Note: the PDK is modified. The flow below ran on ASAP7 with modified .lib files, in which the cells' delays, pin capacitances and power were randomly rescaled. The results are therefore not those of the original ASAP7. The other PDK files (.lef, .gds, wire RC) are unchanged.

## config.mk

```make
export PLATFORM = asap7
export DESIGN_NAME = cmd_arbiter_flat
export DESIGN_NICKNAME = d
export VERILOG_FILES = /design/src/rtl/cmd_arbiter_if.sv /design/src/rtl/cmd_arbiter.sv /design/src/flat_wrapper.sv
export SDC_FILE = /design/constraint.sdc
export NUM_CORES = 1
export LEC_CHECK = 0
export BUFFER_PORTS_ARGS = -buffer_cell BUFx4_ASAP7_75t_R
export CORE_UTILIZATION = 45
export CORNER = TC
export DETAILED_ROUTE_END_ITERATION = 8
export PLACE_DENSITY = 0.71
export SETUP_SLACK_MARGIN = 2.0
export SYNTH_ARGS = -nofsm -noshare
export SYNTH_HDL_FRONTEND = slang
export SYNTH_SLANG_ARGS = --single-unit
export TC_NLDM_LIB_FILES = /design/modified/asap7sc7p5t_AO_RVT_TT_nldm_211120.lib /design/modified/asap7sc7p5t_INVBUF_RVT_TT_nldm_220122.lib /design/modified/asap7sc7p5t_OA_RVT_TT_nldm_211120.lib /design/modified/asap7sc7p5t_SIMPLE_RVT_TT_nldm_211120.lib /design/modified/asap7sc7p5t_SEQ_RVT_TT_nldm_220123.lib
```

## constraint.sdc

```tcl
# times in ps, capacitances in fF
create_clock -name iClock_host -period 325 [get_ports iClock_host]
set_input_delay 16.25 -clock iClock_host [delete_from_list [all_inputs] [get_ports iClock_host]]
set_output_delay 16.25 -clock iClock_host [all_outputs]
set_load 3 [all_outputs]
```

## src/rtl/cmd_arbiter_if.sv

```systemverilog
// cmd_arbiter_if: requester, controller and status signals of the command arbiter.
//   master modport: arbiter side (drives grants, done, response, controller start/operands/timeout).
//   slave modport:  environment side (requesters and command controller).
interface cmd_arbiter_if;
    logic        iReq0;
    logic        iReq1;
    logic [5:0]  iReq0_index;
    logic [5:0]  iReq1_index;
    logic [31:0] iReq0_argument;
    logic [31:0] iReq1_argument;
    logic        oGnt0;
    logic        oGnt1;
    logic        oDone0;
    logic        oDone1;
    logic [37:0] oResponse;
    logic        oIndex_error;
    logic        oTimeout_err;
    logic        oBusy;
    logic        iCtl_idle;
    logic        oNew_command;
    logic [5:0]  oCmd_index;
    logic [31:0] oCmd_argument;
    logic        iCmd_complete;
    logic [37:0] iResponse;
    logic        iIndex_error;
    logic        oTimeout_enable;
    logic        oTimeout;

    modport master (
        input  iReq0, iReq1, iReq0_index, iReq1_index, iReq0_argument, iReq1_argument,
        input  iCtl_idle, iCmd_complete, iResponse, iIndex_error,
        output oGnt0, oGnt1, oDone0, oDone1, oResponse, oIndex_error, oTimeout_err, oBusy,
        output oNew_command, oCmd_index, oCmd_argument, oTimeout_enable, oTimeout
    );

    modport slave (
        output iReq0, iReq1, iReq0_index, iReq1_index, iReq0_argument, iReq1_argument,
        output iCtl_idle, iCmd_complete, iResponse, iIndex_error,
        input  oGnt0, oGnt1, oDone0, oDone1, oResponse, oIndex_error, oTimeout_err, oBusy,
        input  oNew_command, oCmd_index, oCmd_argument, oTimeout_enable, oTimeout
    );
endinterface

```

## src/rtl/cmd_arbiter.sv

```systemverilog
// cmd_arbiter: round-robin arbiter feeding two requesters' commands to one command controller,
// with a per-command timeout.
//   iClock_host : sole clock, rising edge
//   iReset_n    : asynchronous active-low reset
//   bus         : cmd_arbiter_if.master (requests/grants/done, controller handshake, response)
module cmd_arbiter #(
    parameter int TIMEOUT_CYCLES = 256,
    parameter int CNT_W          = 16
) (
    input  logic          iClock_host,
    input  logic          iReset_n,
    cmd_arbiter_if.master bus
);
    localparam logic [1:0] IDLE  = 2'd0;
    localparam logic [1:0] ISSUE = 2'd1;
    localparam logic [1:0] WAIT  = 2'd2;
    localparam logic [1:0] DONE  = 2'd3;

    logic [1:0]       state;
    logic [CNT_W-1:0] count;
    logic             lastServed;
    logic             current;
    logic             winner;
    logic             active;
    logic             completeHit;
    logic             timeoutHit;

    // On contention the requester not served last wins; a lone requester always wins.
    always_comb begin
        winner      = (bus.iReq0 && bus.iReq1) ? ~lastServed : bus.iReq1;
        active      = (state == ISSUE) || (state == WAIT);
        completeHit = (state == WAIT) && bus.iCmd_complete;
        // Completion arriving with the counter at zero takes priority over the timeout.
        timeoutHit  = active && (count == '0) && !bus.iCmd_complete;
    end

    assign bus.oBusy           = state != IDLE;
    assign bus.oNew_command    = state == ISSUE;
    assign bus.oTimeout_enable = active;

    always_ff @(posedge iClock_host or negedge iReset_n) begin
        if (!iReset_n) begin
            state             <= IDLE;
            count             <= '0;
            lastServed        <= 1'b1;
            current           <= 1'b0;
            bus.oGnt0         <= 1'b0;
            bus.oGnt1         <= 1'b0;
            bus.oDone0        <= 1'b0;
            bus.oDone1        <= 1'b0;
            bus.oTimeout      <= 1'b0;
            bus.oTimeout_err  <= 1'b0;
            bus.oResponse     <= '0;
            bus.oIndex_error  <= 1'b0;
            bus.oCmd_index    <= '0;
            bus.oCmd_argument <= '0;
        end else begin
            bus.oGnt0    <= 1'b0;
            bus.oGnt1    <= 1'b0;
            bus.oDone0   <= 1'b0;
            bus.oDone1   <= 1'b0;
            bus.oTimeout <= 1'b0;
            if (active)
                count <= (count == '0) ? count : count - 1'b1;
            case (state)
                IDLE: if (bus.iCtl_idle && (bus.iReq0 || bus.iReq1)) begin
                    state             <= ISSUE;
                    current           <= winner;
                    bus.oGnt0         <= ~winner;
                    bus.oGnt1         <= winner;
                    bus.oCmd_index    <= winner ? bus.iReq1_index : bus.iReq0_index;
                    bus.oCmd_argument <= winner ? bus.iReq1_argument : bus.iReq0_argument;
                    count             <= CNT_W'(TIMEOUT_CYCLES - 1);
                end
                ISSUE: if (!bus.iCtl_idle) state <= WAIT;
                DONE: begin
                    lastServed <= current;
                    state      <= IDLE;
                end
                default: ;
            endcase
            // Both ways of finishing a command pass through DONE and pulse the served oDone.
            if (completeHit || timeoutHit) begin
                state      <= DONE;
                bus.oDone0 <= ~current;
                bus.oDone1 <= current;
            end
            if (completeHit) begin
                bus.oResponse    <= bus.iResponse;
                bus.oIndex_error <= bus.iIndex_error;
                bus.oTimeout_err <= 1'b0;
            end
            if (timeoutHit) begin
                bus.oTimeout     <= 1'b1;
                bus.oTimeout_err <= 1'b1;
            end
        end
    end
endmodule

```

## src/flat_wrapper.sv

```systemverilog
// flat-port wrapper written by rule: the top's interface ports become plain ports
module cmd_arbiter_flat 
#(
    parameter int TIMEOUT_CYCLES = 256,
    parameter int CNT_W          = 16
)
  (iClock_host, iReset_n, bus_iReq0, bus_iReq1, bus_iReq0_index, bus_iReq1_index, bus_iReq0_argument, bus_iReq1_argument, bus_iCtl_idle, bus_iCmd_complete, bus_iResponse, bus_iIndex_error, bus_oGnt0, bus_oGnt1, bus_oDone0, bus_oDone1, bus_oResponse, bus_oIndex_error, bus_oTimeout_err, bus_oBusy, bus_oNew_command, bus_oCmd_index, bus_oCmd_argument, bus_oTimeout_enable, bus_oTimeout);
  cmd_arbiter_if bus_i ();
  input  logic iClock_host;
  input  logic iReset_n;
  input wire logic [$bits(bus_i.iReq0)-1:0] bus_iReq0;
  input wire logic [$bits(bus_i.iReq1)-1:0] bus_iReq1;
  input wire logic [$bits(bus_i.iReq0_index)-1:0] bus_iReq0_index;
  input wire logic [$bits(bus_i.iReq1_index)-1:0] bus_iReq1_index;
  input wire logic [$bits(bus_i.iReq0_argument)-1:0] bus_iReq0_argument;
  input wire logic [$bits(bus_i.iReq1_argument)-1:0] bus_iReq1_argument;
  input wire logic [$bits(bus_i.iCtl_idle)-1:0] bus_iCtl_idle;
  input wire logic [$bits(bus_i.iCmd_complete)-1:0] bus_iCmd_complete;
  input wire logic [$bits(bus_i.iResponse)-1:0] bus_iResponse;
  input wire logic [$bits(bus_i.iIndex_error)-1:0] bus_iIndex_error;
  output wire logic [$bits(bus_i.oGnt0)-1:0] bus_oGnt0;
  output wire logic [$bits(bus_i.oGnt1)-1:0] bus_oGnt1;
  output wire logic [$bits(bus_i.oDone0)-1:0] bus_oDone0;
  output wire logic [$bits(bus_i.oDone1)-1:0] bus_oDone1;
  output wire logic [$bits(bus_i.oResponse)-1:0] bus_oResponse;
  output wire logic [$bits(bus_i.oIndex_error)-1:0] bus_oIndex_error;
  output wire logic [$bits(bus_i.oTimeout_err)-1:0] bus_oTimeout_err;
  output wire logic [$bits(bus_i.oBusy)-1:0] bus_oBusy;
  output wire logic [$bits(bus_i.oNew_command)-1:0] bus_oNew_command;
  output wire logic [$bits(bus_i.oCmd_index)-1:0] bus_oCmd_index;
  output wire logic [$bits(bus_i.oCmd_argument)-1:0] bus_oCmd_argument;
  output wire logic [$bits(bus_i.oTimeout_enable)-1:0] bus_oTimeout_enable;
  output wire logic [$bits(bus_i.oTimeout)-1:0] bus_oTimeout;
  assign bus_i.iReq0 = bus_iReq0;
  assign bus_i.iReq1 = bus_iReq1;
  assign bus_i.iReq0_index = bus_iReq0_index;
  assign bus_i.iReq1_index = bus_iReq1_index;
  assign bus_i.iReq0_argument = bus_iReq0_argument;
  assign bus_i.iReq1_argument = bus_iReq1_argument;
  assign bus_i.iCtl_idle = bus_iCtl_idle;
  assign bus_i.iCmd_complete = bus_iCmd_complete;
  assign bus_i.iResponse = bus_iResponse;
  assign bus_i.iIndex_error = bus_iIndex_error;
  assign bus_oGnt0 = bus_i.oGnt0;
  assign bus_oGnt1 = bus_i.oGnt1;
  assign bus_oDone0 = bus_i.oDone0;
  assign bus_oDone1 = bus_i.oDone1;
  assign bus_oResponse = bus_i.oResponse;
  assign bus_oIndex_error = bus_i.oIndex_error;
  assign bus_oTimeout_err = bus_i.oTimeout_err;
  assign bus_oBusy = bus_i.oBusy;
  assign bus_oNew_command = bus_i.oNew_command;
  assign bus_oCmd_index = bus_i.oCmd_index;
  assign bus_oCmd_argument = bus_i.oCmd_argument;
  assign bus_oTimeout_enable = bus_i.oTimeout_enable;
  assign bus_oTimeout = bus_i.oTimeout;
  cmd_arbiter #(.TIMEOUT_CYCLES(TIMEOUT_CYCLES), .CNT_W(CNT_W)) u_core (.iClock_host(iClock_host), .iReset_n(iReset_n), .bus(bus_i));
endmodule
```

## asap7_excerpts/config.mk

```make
# Excerpt of asap7/config.mk
# A value set with ?= is a default, which the design's own settings replace.
export DONT_USE_CELLS          = *x1p*_ASAP7* *xp*_ASAP7*
export DONT_USE_CELLS          += SDF* ICG*
export IO_PLACER_H             ?= M4
export IO_PLACER_V             ?= M5
export MIN_ROUTING_LAYER       ?= M2
export MIN_CLK_ROUTING_LAYER   ?= M4
export MAX_ROUTING_LAYER       ?= M7
```

## asap7_excerpts/tech.lef

```lef
# Excerpt of asap7/lef/asap7_tech_1x_201209.lef
LAYER M2
  TYPE ROUTING ;
  DIRECTION HORIZONTAL ;
  WIDTH 0.018 ;
  PITCH 0.045 0.036 ;
END M2
LAYER M3
  TYPE ROUTING ;
  DIRECTION VERTICAL ;
  PITCH 0.036 ;
  WIDTH 0.018 ;
END M3
LAYER M4
  TYPE ROUTING ;
  DIRECTION HORIZONTAL ;
  PITCH 0.048 ;
  WIDTH 0.024 ;
END M4
LAYER M5
  TYPE ROUTING ;
  DIRECTION VERTICAL ;
  PITCH 0.048 ;
  WIDTH 0.024 ;
END M5
LAYER M6
  TYPE ROUTING ;
  DIRECTION HORIZONTAL ;
  PITCH 0.064 ;
  WIDTH 0.032 ;
END M6
LAYER M7
  TYPE ROUTING ;
  DIRECTION VERTICAL ;
  PITCH 0.064 ;
  WIDTH 0.032 ;
  TYPE ROUTING ;
  DIRECTION VERTICAL ;
END M7
# Excerpt of asap7/lef/asap7sc7p5t_28_R_1x_220121a.lef
SITE asap7sc7p5t
  CLASS CORE ;
  SIZE 0.054 BY 0.270 ;
END asap7sc7p5t
```

## asap7_excerpts/setRC.tcl

```tcl
# Excerpt of asap7/setRC.tcl
# kohm/um and fF/um, for estimates until the routed wires are extracted.
set_layer_rc -layer M2 -resistance 4.62311E-02 -capacitance 1.84542E-01
set_layer_rc -layer M3 -resistance 3.63251E-02 -capacitance 1.53955E-01
set_layer_rc -layer M4 -resistance 2.03083E-02 -capacitance 1.89434E-01
set_layer_rc -layer M5 -resistance 1.93005E-02 -capacitance 1.71593E-01
set_layer_rc -layer M6 -resistance 1.18619E-02 -capacitance 1.76146E-01
set_layer_rc -layer M7 -resistance 1.25311E-02 -capacitance 1.47030E-01
set_wire_rc -signal -resistance 3.23151E-02 -capacitance 1.73323E-01
set_wire_rc -clock -resistance 5.13971E-02 -capacitance 1.44549E-01
```

## asap7_excerpts/modified/cells.lib

```liberty
/* modified .lib: these are not the original PDK's values */
/* An excerpt, not the whole library; the values are the modified ones that the flow read. Cells:
   for some kinds of gate, the type with the most total area after synthesis (run 1). Some cells of
   the worst setup path after synthesis (run 1) are included. Some of that path's arcs have their
   delay table, with only the index points near the path's slews and loads. Where several tables fit
   an arc's edges, the slowest sets its delay; tables that set no delay on this path are left out.
   The other tables are samples, cut to their first index points. Units and nominal conditions, the
   same in each file, are given once. Everything else is left out. */
/* /design/modified/asap7sc7p5t_AO_RVT_TT_nldm_211120.lib (modified) */
library (asap7sc7p5t_AO_RVT_TT_nldm_211120) {
  delay_model : table_lookup;
  capacitive_load_unit (1,ff);
  leakage_power_unit : "1pW";
  time_unit : "1ps";
  voltage_unit : "1V";
  input_threshold_pct_fall : 50;
  input_threshold_pct_rise : 50;
  nom_voltage : 0.7;
  output_threshold_pct_fall : 50;
  output_threshold_pct_rise : 50;
  slew_lower_threshold_pct_fall : 10;
  slew_lower_threshold_pct_rise : 10;
  slew_upper_threshold_pct_fall : 90;
  slew_upper_threshold_pct_rise : 90;
  lu_table_template (delay_template_7x7_x1) {
    variable_1 : input_net_transition;
    variable_2 : total_output_net_capacitance;
  }
  power_lut_template (power_template_7x7_x1) {
    variable_1 : input_transition_time;
    variable_2 : total_output_net_capacitance;
  }
  cell (AO21x1_ASAP7_75t_R) {
    area : 0.08748;
    leakage_power () {
      value : 70.3731;
    }
    pin (Y) {
      direction : output;
      function : "(A1 * A2) + (B)";
      timing () {
        related_pin : "A2";
        timing_sense : positive_unate;
        timing_type : combinational;
        cell_fall (delay_template_7x7_x1) {
          index_1 ("5, 10, 20");
          index_2 ("0.72, 1.44");
          values ( \
            "18.8993, 21.9158", \
            "20.3209, 23.341", \
            "23.3386, 26.3504" \
          );
        }
      }
      internal_power () {
        related_pin : "B";
        when : "(!A1 * !A2)";
        rise_power (power_template_7x7_x1) {
          index_1 ("5, 10, 20");
          index_2 ("0.72, 1.44, 2.88");
          values ( \
            "0.075804, 0.0788445, 0.0813337", \
            "0.072684, 0.0755528, 0.0781335", \
            "0.069627, 0.0720448, 0.0753015" \
          );
        }
      }
    }
    pin (A1) {
      direction : input;
      capacitance : 0.550465;
    }
    pin (A2) {
      direction : input;
      capacitance : 0.56432;
    }
    pin (B) {
      direction : input;
      capacitance : 0.56503;
    }
  }
}
/* /design/modified/asap7sc7p5t_INVBUF_RVT_TT_nldm_220122.lib (modified) */
library (asap7sc7p5t_INVBUF_RVT_TT_nldm_211120) {
  lu_table_template (delay_template_7x7_x1) {
    variable_1 : input_net_transition;
    variable_2 : total_output_net_capacitance;
  }
  cell (BUFx2_ASAP7_75t_R) {
    area : 0.0729;
    leakage_power () {
      value : 64.1202;
    }
    pin (Y) {
      direction : output;
      function : "A";
    }
    pin (A) {
      direction : input;
      capacitance : 0.673192;
    }
  }
  cell (BUFx6f_ASAP7_75t_R) {
    area : 0.1458;
    pin (Y) {
      direction : output;
      function : "A";
      timing () {
        related_pin : "A";
        timing_sense : positive_unate;
        timing_type : combinational;
        cell_fall (delay_template_7x7_x1) {
          index_1 ("20, 40");
          index_2 ("5.76, 11.52, 23.04");
          values ( \
            "15.9657, 18.5278, 23.0875", \
            "20.1296, 22.7807, 27.3778" \
          );
        }
      }
    }
    pin (A) {
      direction : input;
      capacitance : 1.51562;
    }
  }
  cell (INVx1_ASAP7_75t_R) {
    area : 0.04374;
    leakage_power () {
      value : 19.9519;
    }
    pin (Y) {
      direction : output;
      function : "!A";
      timing () {
        related_pin : "A";
        timing_sense : negative_unate;
        timing_type : combinational;
        cell_rise (delay_template_7x7_x1) {
          index_1 ("5, 10");
          index_2 ("0.72, 1.44, 2.88");
          values ( \
            "8.35765, 11.9079, 18.8464", \
            "10.5262, 14.0552, 20.9486" \
          );
        }
      }
    }
    pin (A) {
      direction : input;
      capacitance : 0.824504;
    }
  }
}
/* /design/modified/asap7sc7p5t_OA_RVT_TT_nldm_211120.lib (modified) */
library (asap7sc7p5t_OA_RVT_TT_nldm_211120) {
  lu_table_template (delay_template_7x7_x1) {
    variable_1 : input_net_transition;
    variable_2 : total_output_net_capacitance;
  }
  power_lut_template (power_template_7x7_x1) {
    variable_1 : input_transition_time;
    variable_2 : total_output_net_capacitance;
  }
  cell (OA211x2_ASAP7_75t_R) {
    area : 0.11664;
    leakage_power () {
      value : 104.574;
    }
    pin (Y) {
      direction : output;
      function : "(A1 * B * C) + (A2 * B * C)";
      timing () {
        related_pin : "C";
        timing_sense : positive_unate;
        timing_type : combinational;
        when : "(A1 * A2 * B)";
        cell_fall (delay_template_7x7_x1) {
          index_1 ("5, 10");
          index_2 ("1.44, 2.88, 5.76");
          values ( \
            "37.3759, 41.4713, 47.9909", \
            "39.0344, 43.1537, 49.6582" \
          );
        }
      }
      internal_power () {
        related_pin : "C";
        when : "(!A1 * A2 * B)";
        rise_power (power_template_7x7_x1) {
          index_1 ("5, 10, 20");
          index_2 ("1.44, 2.88, 5.76");
          values ( \
            "0.158732, 0.163946, 0.170608", \
            "0.15707, 0.162401, 0.16952", \
            "0.155886, 0.160808, 0.167499" \
          );
        }
      }
    }
    pin (A1) {
      direction : input;
      capacitance : 0.497854;
    }
    pin (A2) {
      direction : input;
      capacitance : 0.527246;
    }
    pin (B) {
      direction : input;
      capacitance : 0.401688;
    }
    pin (C) {
      direction : input;
      capacitance : 0.412543;
    }
  }
}
/* /design/modified/asap7sc7p5t_SIMPLE_RVT_TT_nldm_211120.lib (modified) */
library (asap7sc7p5t_SIMPLE_RVT_TT_nldm_211120) {
  lu_table_template (delay_template_7x7_x1) {
    variable_1 : input_net_transition;
    variable_2 : total_output_net_capacitance;
  }
  cell (AND2x2_ASAP7_75t_R) {
    area : 0.08748;
    leakage_power () {
      value : 79.3866;
    }
    pin (Y) {
      direction : output;
      function : "(A * B)";
      timing () {
        related_pin : "A";
        timing_sense : positive_unate;
        timing_type : combinational;
        cell_rise (delay_template_7x7_x1) {
          index_1 ("5, 10, 20");
          index_2 ("1.44, 2.88, 5.76");
          values ( \
            "13.7351, 16.2679, 20.6683", \
            "14.5913, 17.1164, 21.5337", \
            "16.2231, 18.7438, 23.1499" \
          );
        }
      }
    }
    pin (A) {
      direction : input;
      capacitance : 0.541325;
    }
    pin (B) {
      direction : input;
      capacitance : 0.589481;
    }
  }
  cell (NAND2x1_ASAP7_75t_R) {
    area : 0.08748;
    leakage_power () {
      value : 35.5818;
    }
    pin (Y) {
      direction : output;
      function : "(!A) + (!B)";
      timing () {
        related_pin : "A";
        timing_sense : negative_unate;
        timing_type : combinational;
        cell_rise (delay_template_7x7_x1) {
          index_1 ("5, 10, 20");
          index_2 ("0.72, 1.44, 2.88");
          values ( \
            "8.61299, 11.0733, 15.8719", \
            "10.0368, 12.5778, 17.3604", \
            "13.0731, 15.5662, 20.4081" \
          );
        }
      }
    }
    pin (A) {
      direction : input;
      capacitance : 0.940674;
    }
    pin (B) {
      direction : input;
      capacitance : 0.940814;
    }
  }
  cell (NOR2x1_ASAP7_75t_R) {
    area : 0.08748;
    leakage_power () {
      value : 58.2646;
    }
    pin (Y) {
      direction : output;
      function : "(!A * !B)";
      timing () {
        related_pin : "A";
        timing_sense : negative_unate;
        timing_type : combinational;
        cell_rise (delay_template_7x7_x1) {
          index_1 ("5, 10");
          index_2 ("0.72, 1.44, 2.88");
          values ( \
            "7.40693, 9.64603, 14.0571", \
            "8.60691, 10.8637, 15.2977" \
          );
        }
      }
    }
    pin (A) {
      direction : input;
      capacitance : 1.17159;
    }
    pin (B) {
      direction : input;
      capacitance : 1.1901;
    }
  }
  cell (OR3x1_ASAP7_75t_R) {
    area : 0.08748;
    leakage_power () {
      value : 41.4903;
    }
    pin (Y) {
      direction : output;
      function : "(A) + (B) + (C)";
      timing () {
        related_pin : "A";
        timing_sense : positive_unate;
        timing_type : combinational;
        cell_rise (delay_template_7x7_x1) {
          index_1 ("5, 10, 20");
          index_2 ("0.72, 1.44, 2.88");
          values ( \
            "9.57938, 11.7828, 15.9701", \
            "10.7859, 12.9851, 17.1791", \
            "12.8559, 15.0605, 19.259" \
          );
        }
      }
    }
    pin (A) {
      direction : input;
      capacitance : 0.810367;
    }
    pin (B) {
      direction : input;
      capacitance : 0.757695;
    }
    pin (C) {
      direction : input;
      capacitance : 0.758087;
    }
  }
  cell (TIEHIx1_ASAP7_75t_R) {
    area : 0.04374;
    leakage_power () {
      value : 0.36827;
    }
    pin (H) {
      direction : output;
      function : "1";
    }
  }
  cell (XNOR2x1_ASAP7_75t_R) {
    area : 0.17496;
    leakage_power () {
      value : 90.6157;
    }
    pin (Y) {
      direction : output;
      function : "(A * B) + (!A * !B)";
    }
    pin (A) {
      direction : input;
      capacitance : 1.54995;
    }
    pin (B) {
      direction : input;
      capacitance : 1.54668;
    }
  }
  cell (XOR2x1_ASAP7_75t_R) {
    area : 0.17496;
    pin (Y) {
      direction : output;
      function : "(A * !B) + (!A * B)";
      timing () {
        related_pin : "B";
        timing_sense : positive_unate;
        timing_type : combinational;
        when : "!A";
        cell_fall (delay_template_7x7_x1) {
          index_1 ("40, 80, 160");
          index_2 ("2.88, 5.76, 11.52");
          values ( \
            "39.1174, 44.9098, 55.2039", \
            "48.4479, 54.4507, 64.9783", \
            "61.4879, 67.7639, 78.1888" \
          );
        }
      }
    }
    pin (A) {
      direction : input;
      capacitance : 1.54938;
    }
    pin (B) {
      direction : input;
      capacitance : 1.55303;
    }
  }
}
/* /design/modified/asap7sc7p5t_SEQ_RVT_TT_nldm_220123.lib (modified) */
library (asap7sc7p5t_SEQ_RVT_TT_nldm_220123) {
  lu_table_template (delay_template_7x7) {
    variable_1 : input_net_transition;
    variable_2 : total_output_net_capacitance;
  }
  power_lut_template (passive_power_template_7x1) {
    variable_1 : input_transition_time;
  }
  cell (DFFASRHQNx1_ASAP7_75t_R) {
    area : 0.37908;
    leakage_power () {
      value : 216.416;
    }
    pin (QN) {
      direction : output;
      function : "IQN";
      timing () {
        related_pin : "CLK";
        timing_sense : non_unate;
        timing_type : rising_edge;
        cell_fall (delay_template_7x7) {
          index_1 ("5, 10, 20");
          index_2 ("1.44, 2.88, 5.76");
          values ( \
            "63.9463, 73.9377, 88.7098", \
            "65.8437, 75.8399, 90.612", \
            "69.5386, 79.5368, 94.3115" \
          );
        }
      }
    }
    pin (CLK) {
      direction : input;
      capacitance : 0.606398;
      internal_power () {
        when : "(!D * !RESETN * !SETN * !QN)";
        rise_power (passive_power_template_7x1) {
          index_1 ("5, 10");
          values ( \
            "0.325757, 0.322212" \
          );
        }
      }
    }
    pin (D) {
      direction : input;
      capacitance : 0.735799;
    }
    pin (RESETN) {
      direction : input;
      capacitance : 0.969125;
    }
    pin (SETN) {
      direction : input;
      capacitance : 1.41408;
    }
    ff (IQN,IQNN) {
      clear : "!SETN";
      clocked_on : "CLK";
      next_state : "!D";
      preset : "!RESETN";
    }
  }
}
```

Results with the modified .lib:
=== After elaboration in Yosys (flattened, before gate mapping) ===
Index checks and enable logic that the tools add are counted.
Widths: inputs -> output; s select.

* Bitwise gates (word level): 3
* $add $sub $neg: 1
* Divide/modulo/power cells: 0
* Eq/ne operators: 5
* Reduce and logical (&&, ||, !) cells: 16
* Magnitude comparators: 0
* Multiply operators: 0
* Muxes and demuxes: 20
* Shift operators: 0

{| class="wikitable"
|+ Operators with widths
! kind !! count
|-
| $mux 16 || 4
|-
| $mux 32 || 1
|-
| $logic_not 16->1 || 1
|-
| $sub 16x1->16 const B || 1
|-
| $mux 1 || 10
|-
| $mux 2 || 3
|-
| $mux 6 || 1
|-
| $pmux 2 s3 || 1
|-
| $logic_and 1x1->1 || 5
|-
| $eq 2x2->1 const B || 2
|-
| $reduce_bool 2->1 || 2
|-
| $reduce_bool 4->1 || 1
|-
| $logic_or 1x1->1 || 3
|-
| $ne 3x1->1 const B || 1
|-
| $ne 3x2->1 const B || 1
|-
| $not 1->1 || 3
|-
| $reduce_and 3->1 || 1
|-
| $eq 2x1->1 const B || 1
|-
| $logic_not 2->1 || 1
|-
| $reduce_and 2->1 || 1
|-
| $logic_not 1->1 || 1
|}

* Flip-flop bits (word level): 103
* ROM bits: 0
* Bits in latches: 0
* Bits in writable memories: 0
* Memories: 0
* Logic and storage cells: 59
* Bits of input ports: 121
* Output and inout bits: 86

=== Longest topological paths before layout ===
Gate-level depths: netlist (run 1).

* Word-level depth: 7
* Depth in mapped cells: 7
* Mapped depth without buffers: 4

=== Worst setup path before layout (run 1) ===
OpenSTA, ideal clock, no wires.

* Kind: reg2reg
* From: reg u_core.state[0]
* To: reg u_core.count[2]
* Cell stages (with the launch flop): 6
* Data arrival time: 212.8 ps
* Path slack: 85.1 ps
* Library setup time: 27.1 ps
* Data required time: 297.9 ps
* Path buffers: 1
* Clock period less this slack: 239.9 ps
* Cells stage by stage: DFFASRHQNx1 -> XOR2x1 -> BUFx6f -> AO21x1 -> OA211x2 -> OAI21x1

* Word-level cells in the longest chain between the ends: 5
* Elaborated cells on any way between the ends: 7
* Those cells by class: eq/ne (2); mux (3); reduce/logical (2)

{| class="wikitable"
|+ RTL lines
! element !! line !! source
|-
| start, declared || cmd_arbiter.sv:19 || <nowiki>logic [1:0] state;</nowiki>
|-
| start signal, assigned || cmd_arbiter.sv:43 || <nowiki>state <= IDLE;</nowiki>
|-
| start signal, assigned || cmd_arbiter.sv:67 || <nowiki>state <= ISSUE;</nowiki>
|-
| start signal, assigned || cmd_arbiter.sv:75 || <nowiki>ISSUE: if (!bus.iCtl_idle) state <= WAIT;</nowiki>
|-
| $eq 2x1->1 or $eq 2x2->1 (tied branches) || cmd_arbiter.sv:31 || <nowiki>active = (state == ISSUE) || (state == WAIT);</nowiki>
|-
| $logic_or 1x1->1 (*) || cmd_arbiter.sv:31 ||
|-
| net bus_oTimeout_enable || flat_wrapper.sv:32 || <nowiki>output wire logic [$bits(bus_i.oTimeout_enable)-1:0] bus_oTimeout_enable;</nowiki>
|-
| $mux 16 (*) || cmd_arbiter.sv:63 || <nowiki>if (active)</nowiki>
|-
| $mux 16 || cmd_arbiter.sv:66 || <nowiki>IDLE: if (bus.iCtl_idle && (bus.iReq0 || bus.iReq1)) begin</nowiki>
|-
| $mux 16 (*) || cmd_arbiter.sv:65 || <nowiki>case (state)</nowiki>
|-
| end signal, assigned || cmd_arbiter.sv:64 || <nowiki>count <= (count == '0) ? count : count - 1'b1;</nowiki>
|-
| end signal, assigned || cmd_arbiter.sv:73 || <nowiki>count <= CNT_W'(TIMEOUT_CYCLES - 1);</nowiki>
|-
| end, declared || cmd_arbiter.sv:20 || <nowiki>logic [CNT_W-1:0] count;</nowiki>
|}

Mark *: on every way through the listed nets, which the timed path passes. The rest lies on a longest branch.
A chain may end at the register's enable or synchronous reset.

=== Final worst setup path (run 1) ===
* From: reg u_core.state[0]
* To: reg u_core.count[10]

* Word-level cells in the longest chain between the ends: 5
* Elaborated cells on any way between the ends: 7
* Those cells by class: eq/ne (2); mux (3); reduce/logical (2)

{| class="wikitable"
|+ RTL lines
! element !! line
|-
| $eq 2x1->1 or $eq 2x2->1 (tied branches) || cmd_arbiter.sv:31
|-
| $logic_or 1x1->1 || cmd_arbiter.sv:31
|-
| $mux 16 || cmd_arbiter.sv:63
|-
| $mux 16 || cmd_arbiter.sv:66
|-
| $mux 16 (*) || cmd_arbiter.sv:65
|}

Mark *: on every way between the ends. The rest lies on a longest branch, timed or not.

=== Cells and area after synthesis (run 1), for the excerpt's cell types ===
{| class="wikitable"
|+ Instances and area
! cell type !! count !! area (µm²)
|-
| DFFASRHQNx1 || 103 || 39.045
|-
| AO21x1 || 123 || 10.760
|-
| OA211x2 || 41 || 4.782
|-
| INVx1 || 95 || 4.155
|-
| AND2x2 || 44 || 3.849
|-
| BUFx2 || 30 || 2.187
|-
| BUFx6f || 7 || 1.021
|-
| NAND2x1 || 8 || 0.700
|-
| OR3x1 || 6 || 0.525
|-
| NOR2x1 || 2 || 0.175
|-
| XNOR2x1 || 1 || 0.175
|-
| XOR2x1 || 1 || 0.175
|-
| TIEHIx1 || 1 || 0.044
|-
| other types (21) || 97 || 10.745
|-
| total || 559 || 78.338
|}

=== Worst setup path after synthesis (run 1), arc by arc ===
OpenSTA, ideal clock, no wires.

* Kind: reg2reg
* Clock arrival at the launching flip-flop: 0.0 ps

{| class="wikitable"
|+ Arcs
! cell type !! arc !! edge in and out !! input transition (ps) !! fanout !! load capacitance (fF) !! arc delay (ps)
|-
| DFFASRHQNx1 || CLK to QN || rise to fall || 0.0 || 6 || 4.87 || 82.2
|-
| XOR2x1 || B to Y || fall to fall || 55.9 || 3 || 2.89 || 42.8
|-
| BUFx6f || A to Y || fall to fall || 35.5 || 10 || 10.01 || 21.1
|-
| AO21x1 || A2 to Y || fall to fall || 11.4 || 1 || 0.40 || 19.4
|-
| OA211x2 || C to Y || fall to fall || 8.8 || 1 || 1.28 || 38.2
|-
| OAI21x1 || B to Y || fall to rise || 15.2 || 1 || 0.74 || 9.0
|}

* Data arrival time: 212.8 ps
* Data required time: 297.9 ps
* Path slack: 85.1 ps

Results with the modified .lib:
==> flow_summary.toml, run 1 <==
[finish]
diodes = 0
drive_gt1_share_pct = 46.7
mostFrequentLayoutCells = "215 x BUFx4, 123 x AO21x1, 103 x DFFASRHQNx1, 103 x TIEHIx1, 95 x INVx1"
nFillCells = 926
final_common_cell = "BUFx4"
area_growth_pct = 39.1
nets = 1015

[hold_path]
hold_path.class = "input port to async pin"

[timing]
finalSetupTns_ps = 0
period_minus_slack_ps = 273
drv_slew = 0
rsz0062_at_grt = "no"
timing.final.crit_share_pct = 84.1
tightest_slew_ps = 224
relSlewSlack_pct = 30.0
setup_viol = 0
final-hold-violation-count = 0
finClkSkew_ps = 3.69
fmax_mhz = 3660

[logic_synthesis]
syn_inst = 559
synth_comb_area_leader = "compound AO/OA/AOI/OAI gates"
synth_compound_area_share_pct = 28.1
yosysSeqAreaShare_pct = 49.8
synth_cell_types = 34
yosys.area_share.simple_pct = 11.5
async_flop_share_pct = 100
yosysWarnings = 1
avgSynthCellArea_sq_um = 0.140
synth_xor_area_share_pct = 0.447
syn_area_sq_um = 78.3
ys_ff_latch = 103
synthFlopType = "DFFASRHQNx1"
synth-adder-area-share_pct = 0

[setup_path]
crit_chain = "OA211x2 > BUFx3 > AND2x2 > NOR2x1 > AO21x1"
cp_slowest_cell = "DFFASRHQNx1"
cp_max_fo = 42
setup.worst_path.end_class = "register"
ff2ff_path_depth = 5
cp.required_ps = 352
cp.depth = 5
r2r_slack_ps = 52
crit_family = "flip-flops"
timing.rr.end = "u_core.count[10]"
crit_type = "register to register"
worst_setup_path_start_kind = "register"
cp_num_buf_inv = 1
arrival_ps = 300
max_stage_delay_ps = 94
timing.rr.start = "u_core.state[0]"

[die]
initial_core_util_pct = 46.1
die_w_um = 15.2
die_area_sq_um = 231
io_pins = 207
row_count = 48
die_h_um = 15.2
core_area_sq_um = 170

[clock_network]
cts_tree = "built"
clock_path_buffers = 2
worstSkewPairLatency_ps = 46
htree_num_levels = 3
clk_pin_slew_ps = 22
clock-sinks = 103
cts_made_buffers = 9
cts-root-buf = "BUFx4"

[place]
port_buffers = 206
gp_congestion = 0.563
dp_hpwl_um = 1420

[run_status]
status = "finished, final reports clean"

[power]
power.density_nw_per_um2 = 17700
total_power_mw = 1.93
vdd.ir_drop.worst_uv = 4990
leakage_nw = 48.0

[run]
cap_violations = 0

[routing]
m3WireLength_um = 964
avgRoutedWirePerCell_um = 1.95
wl_m4_um = 206
via_per_inst = 6.51
m2_length_um = 639
vias = 6481
drcViolationCount = 0
drtPass1Iterations = 3
drt_wl_total_um = 1940
first_iter_violations = 170
final_antenna_net_count = 0

[grt]
grt_start_max_net_pins = 79
grt_pass1_wl_um = 3080
grt_usage_pct = 10.3
grt_pass1_vias = 6377
overflow = 0
==> registers in the layout (all words and copies together), names as in the netlist <==
register	cells
u_core.count	16
u_core.state	2
u_core.bus.oCmd_index	6
u_core.bus.oGnt1	1
u_core.bus.oCmd_argument	32
u_core.bus.oGnt0	1
u_core.bus.oTimeout_err	1
u_core.lastServed	1
u_core.current	1
u_core.bus.oDone1	1
u_core.bus.oResponse	38
u_core.bus.oDone0	1
u_core.bus.oIndex_error	1
u_core.bus.oTimeout	1
==> how the worst max path moves through the flow <==
| stage | start | end | slack, ps |
|---|---|---|---|
| 4_1_cts | u_core.state[0] | u_core.count[10] | 55 |
| 2_1_floorplan | u_core.state[0] | u_core.count[2] | 85 |
| 6_report | u_core.state[0] | u_core.count[10] | 52 |
| 5_1_grt | u_core.state[0] | u_core.count[10] | 46 |
| 3_3_place_gp | u_core.state[0] | u_core.count[10] | 63 |
| 3_5_place_dp | u_core.state[0] | u_core.count[10] | 58 |
==> cells in the mapped netlist (2+ instances only) <==
library cell	n	share of area, %
OR3x1	6	0.67
OA211x2	41	6.1
AO221x1	2	0.37
NAND2x1	8	0.89
AO21x1	123	14
NAND3x1	4	0.82
OR4x1	3	0.39
OA21x2	46	6.0
AND4x1	5	0.65
BUFx3	2	0.22
NOR2x1	2	0.22
AND2x2	44	4.9
BUFx2	30	2.8
AND3x1	13	1.5
BUFx6f	7	1.3
OAI21x1	7	1.0
OR2x2	3	0.34
DFFASRHQNx1	103	50
INVx1	95	5.3
==> worst reg2reg max path: stages (launching register included) <==
cell and delay [ps]:
DFFASRHQNx1 94, OA211x2 60, BUFx3 32, AND2x2 39
NOR2x1 10, AO21x1 20
==> report_power, final <==
part,leakage [nW],switching (mW),internal [mW]
sequential,13.4,0.0660,0.692
combinational,33.7,0.530,0.437
clock,0.875,0.145,0.0642
total,48.0,0.741,1.19
==> logic make-up (layout without fill, tap and decap cells) <==
group / Yosys count / count (layout)
AO/OA/AOI/OAI: 223 / 223
buffers and inverters: 136 / 374
flip-flops: 103 / 103
AND/OR/NAND/NOR: 94 / 94
XOR/XNOR: 2 / 2
other: 1 / 103
==> final cells by class <==
class	count	area (sq um)	share of cell area, %
Sequential cell	103	39.0	35.8
Clock inverter	2	0.131	0.120
Timing Repair Buffer	262	25.4	23.3
Multi-Input combinational cell	319	31.4	28.8
Clock buffer	14	1.50	1.38
Inverter	96	4.21	3.87
Tap cell	96	2.80	2.57
Tie cell	103	4.51	4.13
==> metal layers <==
layer / vias up / GRT usage, % / part of all wire, %
M7: - / 0 / 0
M6: 0 / 0 / 0
M5: 0 / 4.15 / 6.5
M4: 147 / 2.70 / 11
M3: 455 / 21.9 / 50
M2: 3453 / 21.8 / 33
M1: 2426 / - / -
==> timing repair <==
action / 4_1_cts / 5_1_grt
resized for setup: 0 / 0
endpoints found under the hold margin: 119 / 1
hold buffers: 44 / 1
setup buffers: 0 / 0
==> metrics by stage <==
step | std cells | utilization (%) | area, sq um | worst slack, ps | hold WS, ps
after detailed placement | 934 | 61.2 | 104 | 57.7 | 32.5
after global routing | 995 | 64.1 | 109 | 45.6 | 3.83
after floorplan | 661 | - | 82.8 | 85.1 | -13.1
final | 995 | 64.1 | 109 | 51.8 | 4.11
after CTS | 994 | 64.0 | 109 | 54.8 | 6.27
after global placement | 934 | 61.2 | 104 | 63.4 | 33.2
Power figures use the tool's default switching activity.
==> inputs of run 2 (changes only) <==
clock period = 255 ps   (was 325 ps; I/O delays follow)
Results with the modified .lib:
==> flow_summary.toml, run 2 (synthesized netlist as in run 1, its figures left out) <==
[clock_network]
clock-sinks = 103
postCtsSetupRepairBufs = 0
clk_pin_slew_ps = 23
cts_tree = "built"
worstSkewPairLatency_ps = 47
cts_resized = 0
clock_path_buffers = 2
holdBufCountCts = 47
cts-root-buf = "BUFx4"
cts_made_buffers = 9
htree_num_levels = 3

[routing]
m2_length_um = 662
first_iter_violations = 179
m3WireLength_um = 970
via_per_inst = 6.55
drtPass1Iterations = 4
drt_wl_total_um = 1950
vias = 6608
avgRoutedWirePerCell_um = 1.94
drcViolationCount = 0
topRoutingLayerUsed = "M5"
final_antenna_net_count = 0
wl_m4_um = 197

[finish]
area_growth_pct = 41.3
regArea_sq_um = 39.0
top_regs = "u_core.bus.oResponse: 38 flops, u_core.bus.oCmd_argument: 32 flops, u_core.count: 16 flops"
diodes = 0
multi_input_area_sq_um = 31.4
nFillCells = 933
final_common_cell = "BUFx4"
largest_reg_flops = 38
largest_register = "u_core.bus.oResponse"
drive_gt1_share_pct = 47.5
nets = 1029
mostFrequentLayoutCells = "215 x BUFx4, 123 x AO21x1, 103 x DFFASRHQNx1, 103 x TIEHIx1, 95 x INVx1"

[die]
die_area_sq_um = 231
die_w_um = 15.2
io_pins = 207
initial_core_util_pct = 46.1
die_h_um = 15.2
core_area_sq_um = 170
row_count = 48

[setup_path]
crit_path_frequent_cell = "BUFx3"
max_stage_delay_ps = 81
crit_family = "flip-flops"
crit_chain = "BUFx3 > BUFx3 > INVx1 > AND3x1 > BUFx6f > AND2x2 > AO21x1"
crit_type = "register to register"
cp_num_buf_inv = 4
cp_slowest_cell = "DFFASRHQNx1"
setup.worst_path.end_class = "register"
cp.required_ps = 282
cp_max_fo = 43
worst_setup_path_start_kind = "register"
arrival_ps = 273

[timing]
fmax_mhz = 4070
timing.final.crit_share_pct = 96.3
tightest_slew_ps = 249
drv_slew = 0
finalSetupTns_ps = 0
relSlewSlack_pct = 22.3
period_minus_slack_ps = 246
rsz0062_at_grt = "no"
setup_ws_ps = 9.46
setup_viol = 0
final-hold-violation-count = 0
finClkSkew_ps = 3.91

[grt]
grt_start_max_net_pins = 58
grt_pass1_vias = 6466
grt_usage_pct = 10.4
overflow = 0
grt_pass1_wl_um = 3110

[power]
power.density_nw_per_um2 = 22700
leakage_nw = 49.5
vdd.ir_drop.worst_uv = 6960

[place]
port_buffers = 206
dp_hpwl_um = 1430
gp_congestion = 0.560
pre_cts_slack_ps = 12.4

[run_status]
status = "finished, final reports clean"

[hold_path]
hold_path.class = "input port to register"

[run]
cap_violations = 0
==> run 2: cell count changes in the layout (fill, tap and decap cells not counted), sizes merged <==
cell	delta
BUF	+11
INV	+3
==> run 2: stage by stage <==
stage                     std cells  hold WS [ps]  utilization [%]  cell area, sq um  power, mW
after global placement          946          23.8             62.0               105       2.22
final                          1009          3.32             65.1               111       2.51
after global routing           1009         0.370             65.1               111       2.59
after CTS                      1009          1.88             65.1               111       2.52
after floorplan                 661         -16.6                -              82.8       1.83
after detailed placement        946          24.3             62.0               105       2.23
==> run 2: where the power goes <==
group / switching, mW / internal, mW / leakage, nW
sequential: 0.0838 / 0.882 / 13.4
clock: 0.193 / 0.0935 / 1.04
combinational: 0.685 / 0.572 / 35.0
==> run 2: final cells by class <==
class	instances	share of cell area, %
clock inverters	5	0.303
repair buffers	276	24.3
flip-flops and latches	103	35.3
well taps	96	2.53
tie cells	103	4.07
clock buffers	11	1.33
multi-input cells	319	28.4
inverters	96	3.81
==> run 2: layer usage <==
| layer | up-vias | global-route usage [%] |
|---|---|---|
| M7 | - | 0 |
| M3 | 485 | 21.8 |
| M4 | 149 | 3.07 |
| M6 | 0 | 0 |
| M2 | 3519 | 21.9 |
| M5 | 0 | 4.20 |
| M1 | 2455 | - |
==> run 2: path summary, 6_finish.rpt <==
check	start	endpoint	slack, ps	cells after the start
worst min-delay path	bus_iReq0_index[1]	u_core.bus.oCmd_index[1]	3	3
worst max-delay path	u_core.state[1]	u_core.bus.oResponse[4]	9	7
worst min register to register	u_core.count[7]	u_core.count[7]	63	1
worst max register to register	u_core.state[1]	u_core.bus.oResponse[4]	9	7
min in group asynchronous	iReset_n	u_core.lastServed	8	6
max in group asynchronous	iReset_n	u_core.bus.oResponse[30]	144	6
==> run 2: worst min-delay path, stage by stage <==
cell,delay [ps]
BUFx4,15
AO21x1,19
OA21x2,23
==> inputs of run 3 (changes only) <==
SETUP_SLACK_MARGIN = 40.0   (was 2.0)
Results with the modified .lib:
==> flow_summary.toml, run 3 (synthesized netlist as in run 1, its figures left out) <==
[run_status]
status = "finished, final reports clean"

[die]
row_count = 48
initial_core_util_pct = 46.1
die_area_sq_um = 231
core_area_sq_um = 170
die_h_um = 15.2
io_pins = 207
die_w_um = 15.2

[place]
dp.cells = 944
pre_cts_slack_ps = 17.5
dp_hpwl_um = 1450
gp_congestion = 0.561
post_dp_cell_area_sq_um = 105
port_buffers = 206

[clock_network]
cts_made_buffers = 9
cts_tree = "built"
clk_pin_slew_ps = 24
worstSkewPairLatency_ps = 47
clock-sinks = 103
clock_path_buffers = 2
htree_num_levels = 3
cts-root-buf = "BUFx4"

[finish]
drive_gt1_share_pct = 49.4
regArea_sq_um = 39.0
final_common_cell = "BUFx4"
multi_input_area_sq_um = 31.9
top_regs = "u_core.bus.oResponse: 38 flops, u_core.bus.oCmd_argument: 32 flops, u_core.count: 16 flops"
design_area_sq_um = 114
diodes = 0
utilization_pct = 66.8
largest_register = "u_core.bus.oResponse"
largest_reg_flops = 38
nFillCells = 884
area_growth_pct = 45.1
fin_cells = 1026
mostFrequentLayoutCells = "215 x BUFx4, 123 x AO21x1, 103 x DFFASRHQNx1, 103 x TIEHIx1, 93 x INVx1"
nets = 1046

[routing]
drtPass1Iterations = 4
wl_m4_um = 232
drt_wl_total_um = 2010
final_antenna_net_count = 0
drcViolationCount = 0
first_iter_violations = 196
avgRoutedWirePerCell_um = 1.96
m3WireLength_um = 990
vias = 6641
via_per_inst = 6.47
m2_length_um = 687

[setup_path]
timing.rr.start = "u_core.state[0]"
crit_type = "register to register"
crit_family = "flip-flops"
arrival_ps = 254
cp.required_ps = 283
worst_setup_path_start_kind = "register"
setup.worst_path.end_class = "register"
cp_slowest_cell = "DFFASRHQNx1"
max_stage_delay_ps = 77
cp_num_buf_inv = 0
r2r_slack_ps = 29
crit_chain = "XOR2x2 > AND3x2 > AND3x4 > OA31x2"
ff2ff_path_depth = 4
cp_max_fo = 5
timing.rr.end = "u_core.state[1]"

[grt]
overflow = 0
grt_usage_pct = 10.5
grt_start_max_net_pins = 49
grt_pass1_vias = 6287
grt_pass1_wl_um = 3120

[power]
vdd.ir_drop.worst_uv = 6210
leakage_nw = 52.1
power.density_nw_per_um2 = 22900
total_power_mw = 2.61

[timing]
drv_slew = 0
period_minus_slack_ps = 226
rsz0062_at_grt = "yes"
relSlewSlack_pct = 37.4
finalSetupTns_ps = 0
tightest_slew_ps = 200
setup_viol = 0
timing.final.crit_share_pct = 88.8
setup_ws_ps = 28.7
finClkSkew_ps = 4.36
final-hold-violation-count = 0
fmax_mhz = 4420
hold_ws_ps = 1.70

[run]
cap_violations = 0

[hold_path]
hold_path.class = "input port to async pin"
[run 3: worst max-delay path by stage]
stage | start | to | slack (ps) | cells past startpoint
after floorplan | u_core.state[0] | u_core.count[2] | 20 | 5
after global placement | u_core.state[1] | u_core.count[14] | 21 | 4
after detailed placement | u_core.state[1] | u_core.count[14] | 17 | 4
after CTS | u_core.state[0] | u_core.state[1] | 28 | 4
after global routing | u_core.state[1] | u_core.count[13] | 25 | 6
final | u_core.state[0] | u_core.state[1] | 29 | 4
[run 3: what timing repair did]
action / in CTS / in global routing
gates resized for setup: 19 / 16
hold buffers: 45 / 0
pin swaps: 3 / 9
setup buffers: 8 / 9
endpoints found under the hold margin: 88 / 0
endpoints found under the setup margin: 102 / 103
gates cloned: 3 / 1
[run 3: worst min-delay path, stage by stage]
cell    delay [ps]
BUFx2            9
BUFx2           10
BUFx2           10
BUFx4           17
BUFx6f          24
[run 3: final cells by class]
cell class	count	area share [%]
Sequential cell	103	34.4
Multi-Input combinational cell	319	28.0
Timing Repair Buffer	293	25.4
Tie cell	103	3.96
Inverter	96	3.77
Tap cell	96	2.46
Clock buffer	14	1.85
Clock inverter	2	0.154
[run 3: per-layer routing]
metal  part of all wire (%)  vias up  global-route usage, %
M7                        0        -                      0
M5                      5.1        0                   3.93
M6                        0        0                      0
M2                       34     3532                   23.1
M1                        -     2490                      -
M4                       12      128                   2.83
M3                       49      491                   21.4
[run 3: power by group]
| group | internal (mW) | leakage, nW | switching (mW) |
|---|---|---|---|
| Combinational | 0.611 | 37.2 | 0.713 |
| Clock | 0.131 | 1.42 | 0.193 |
| Sequential | 0.882 | 13.4 | 0.0773 |
| Total | 1.62 | 52.1 | 0.983 |
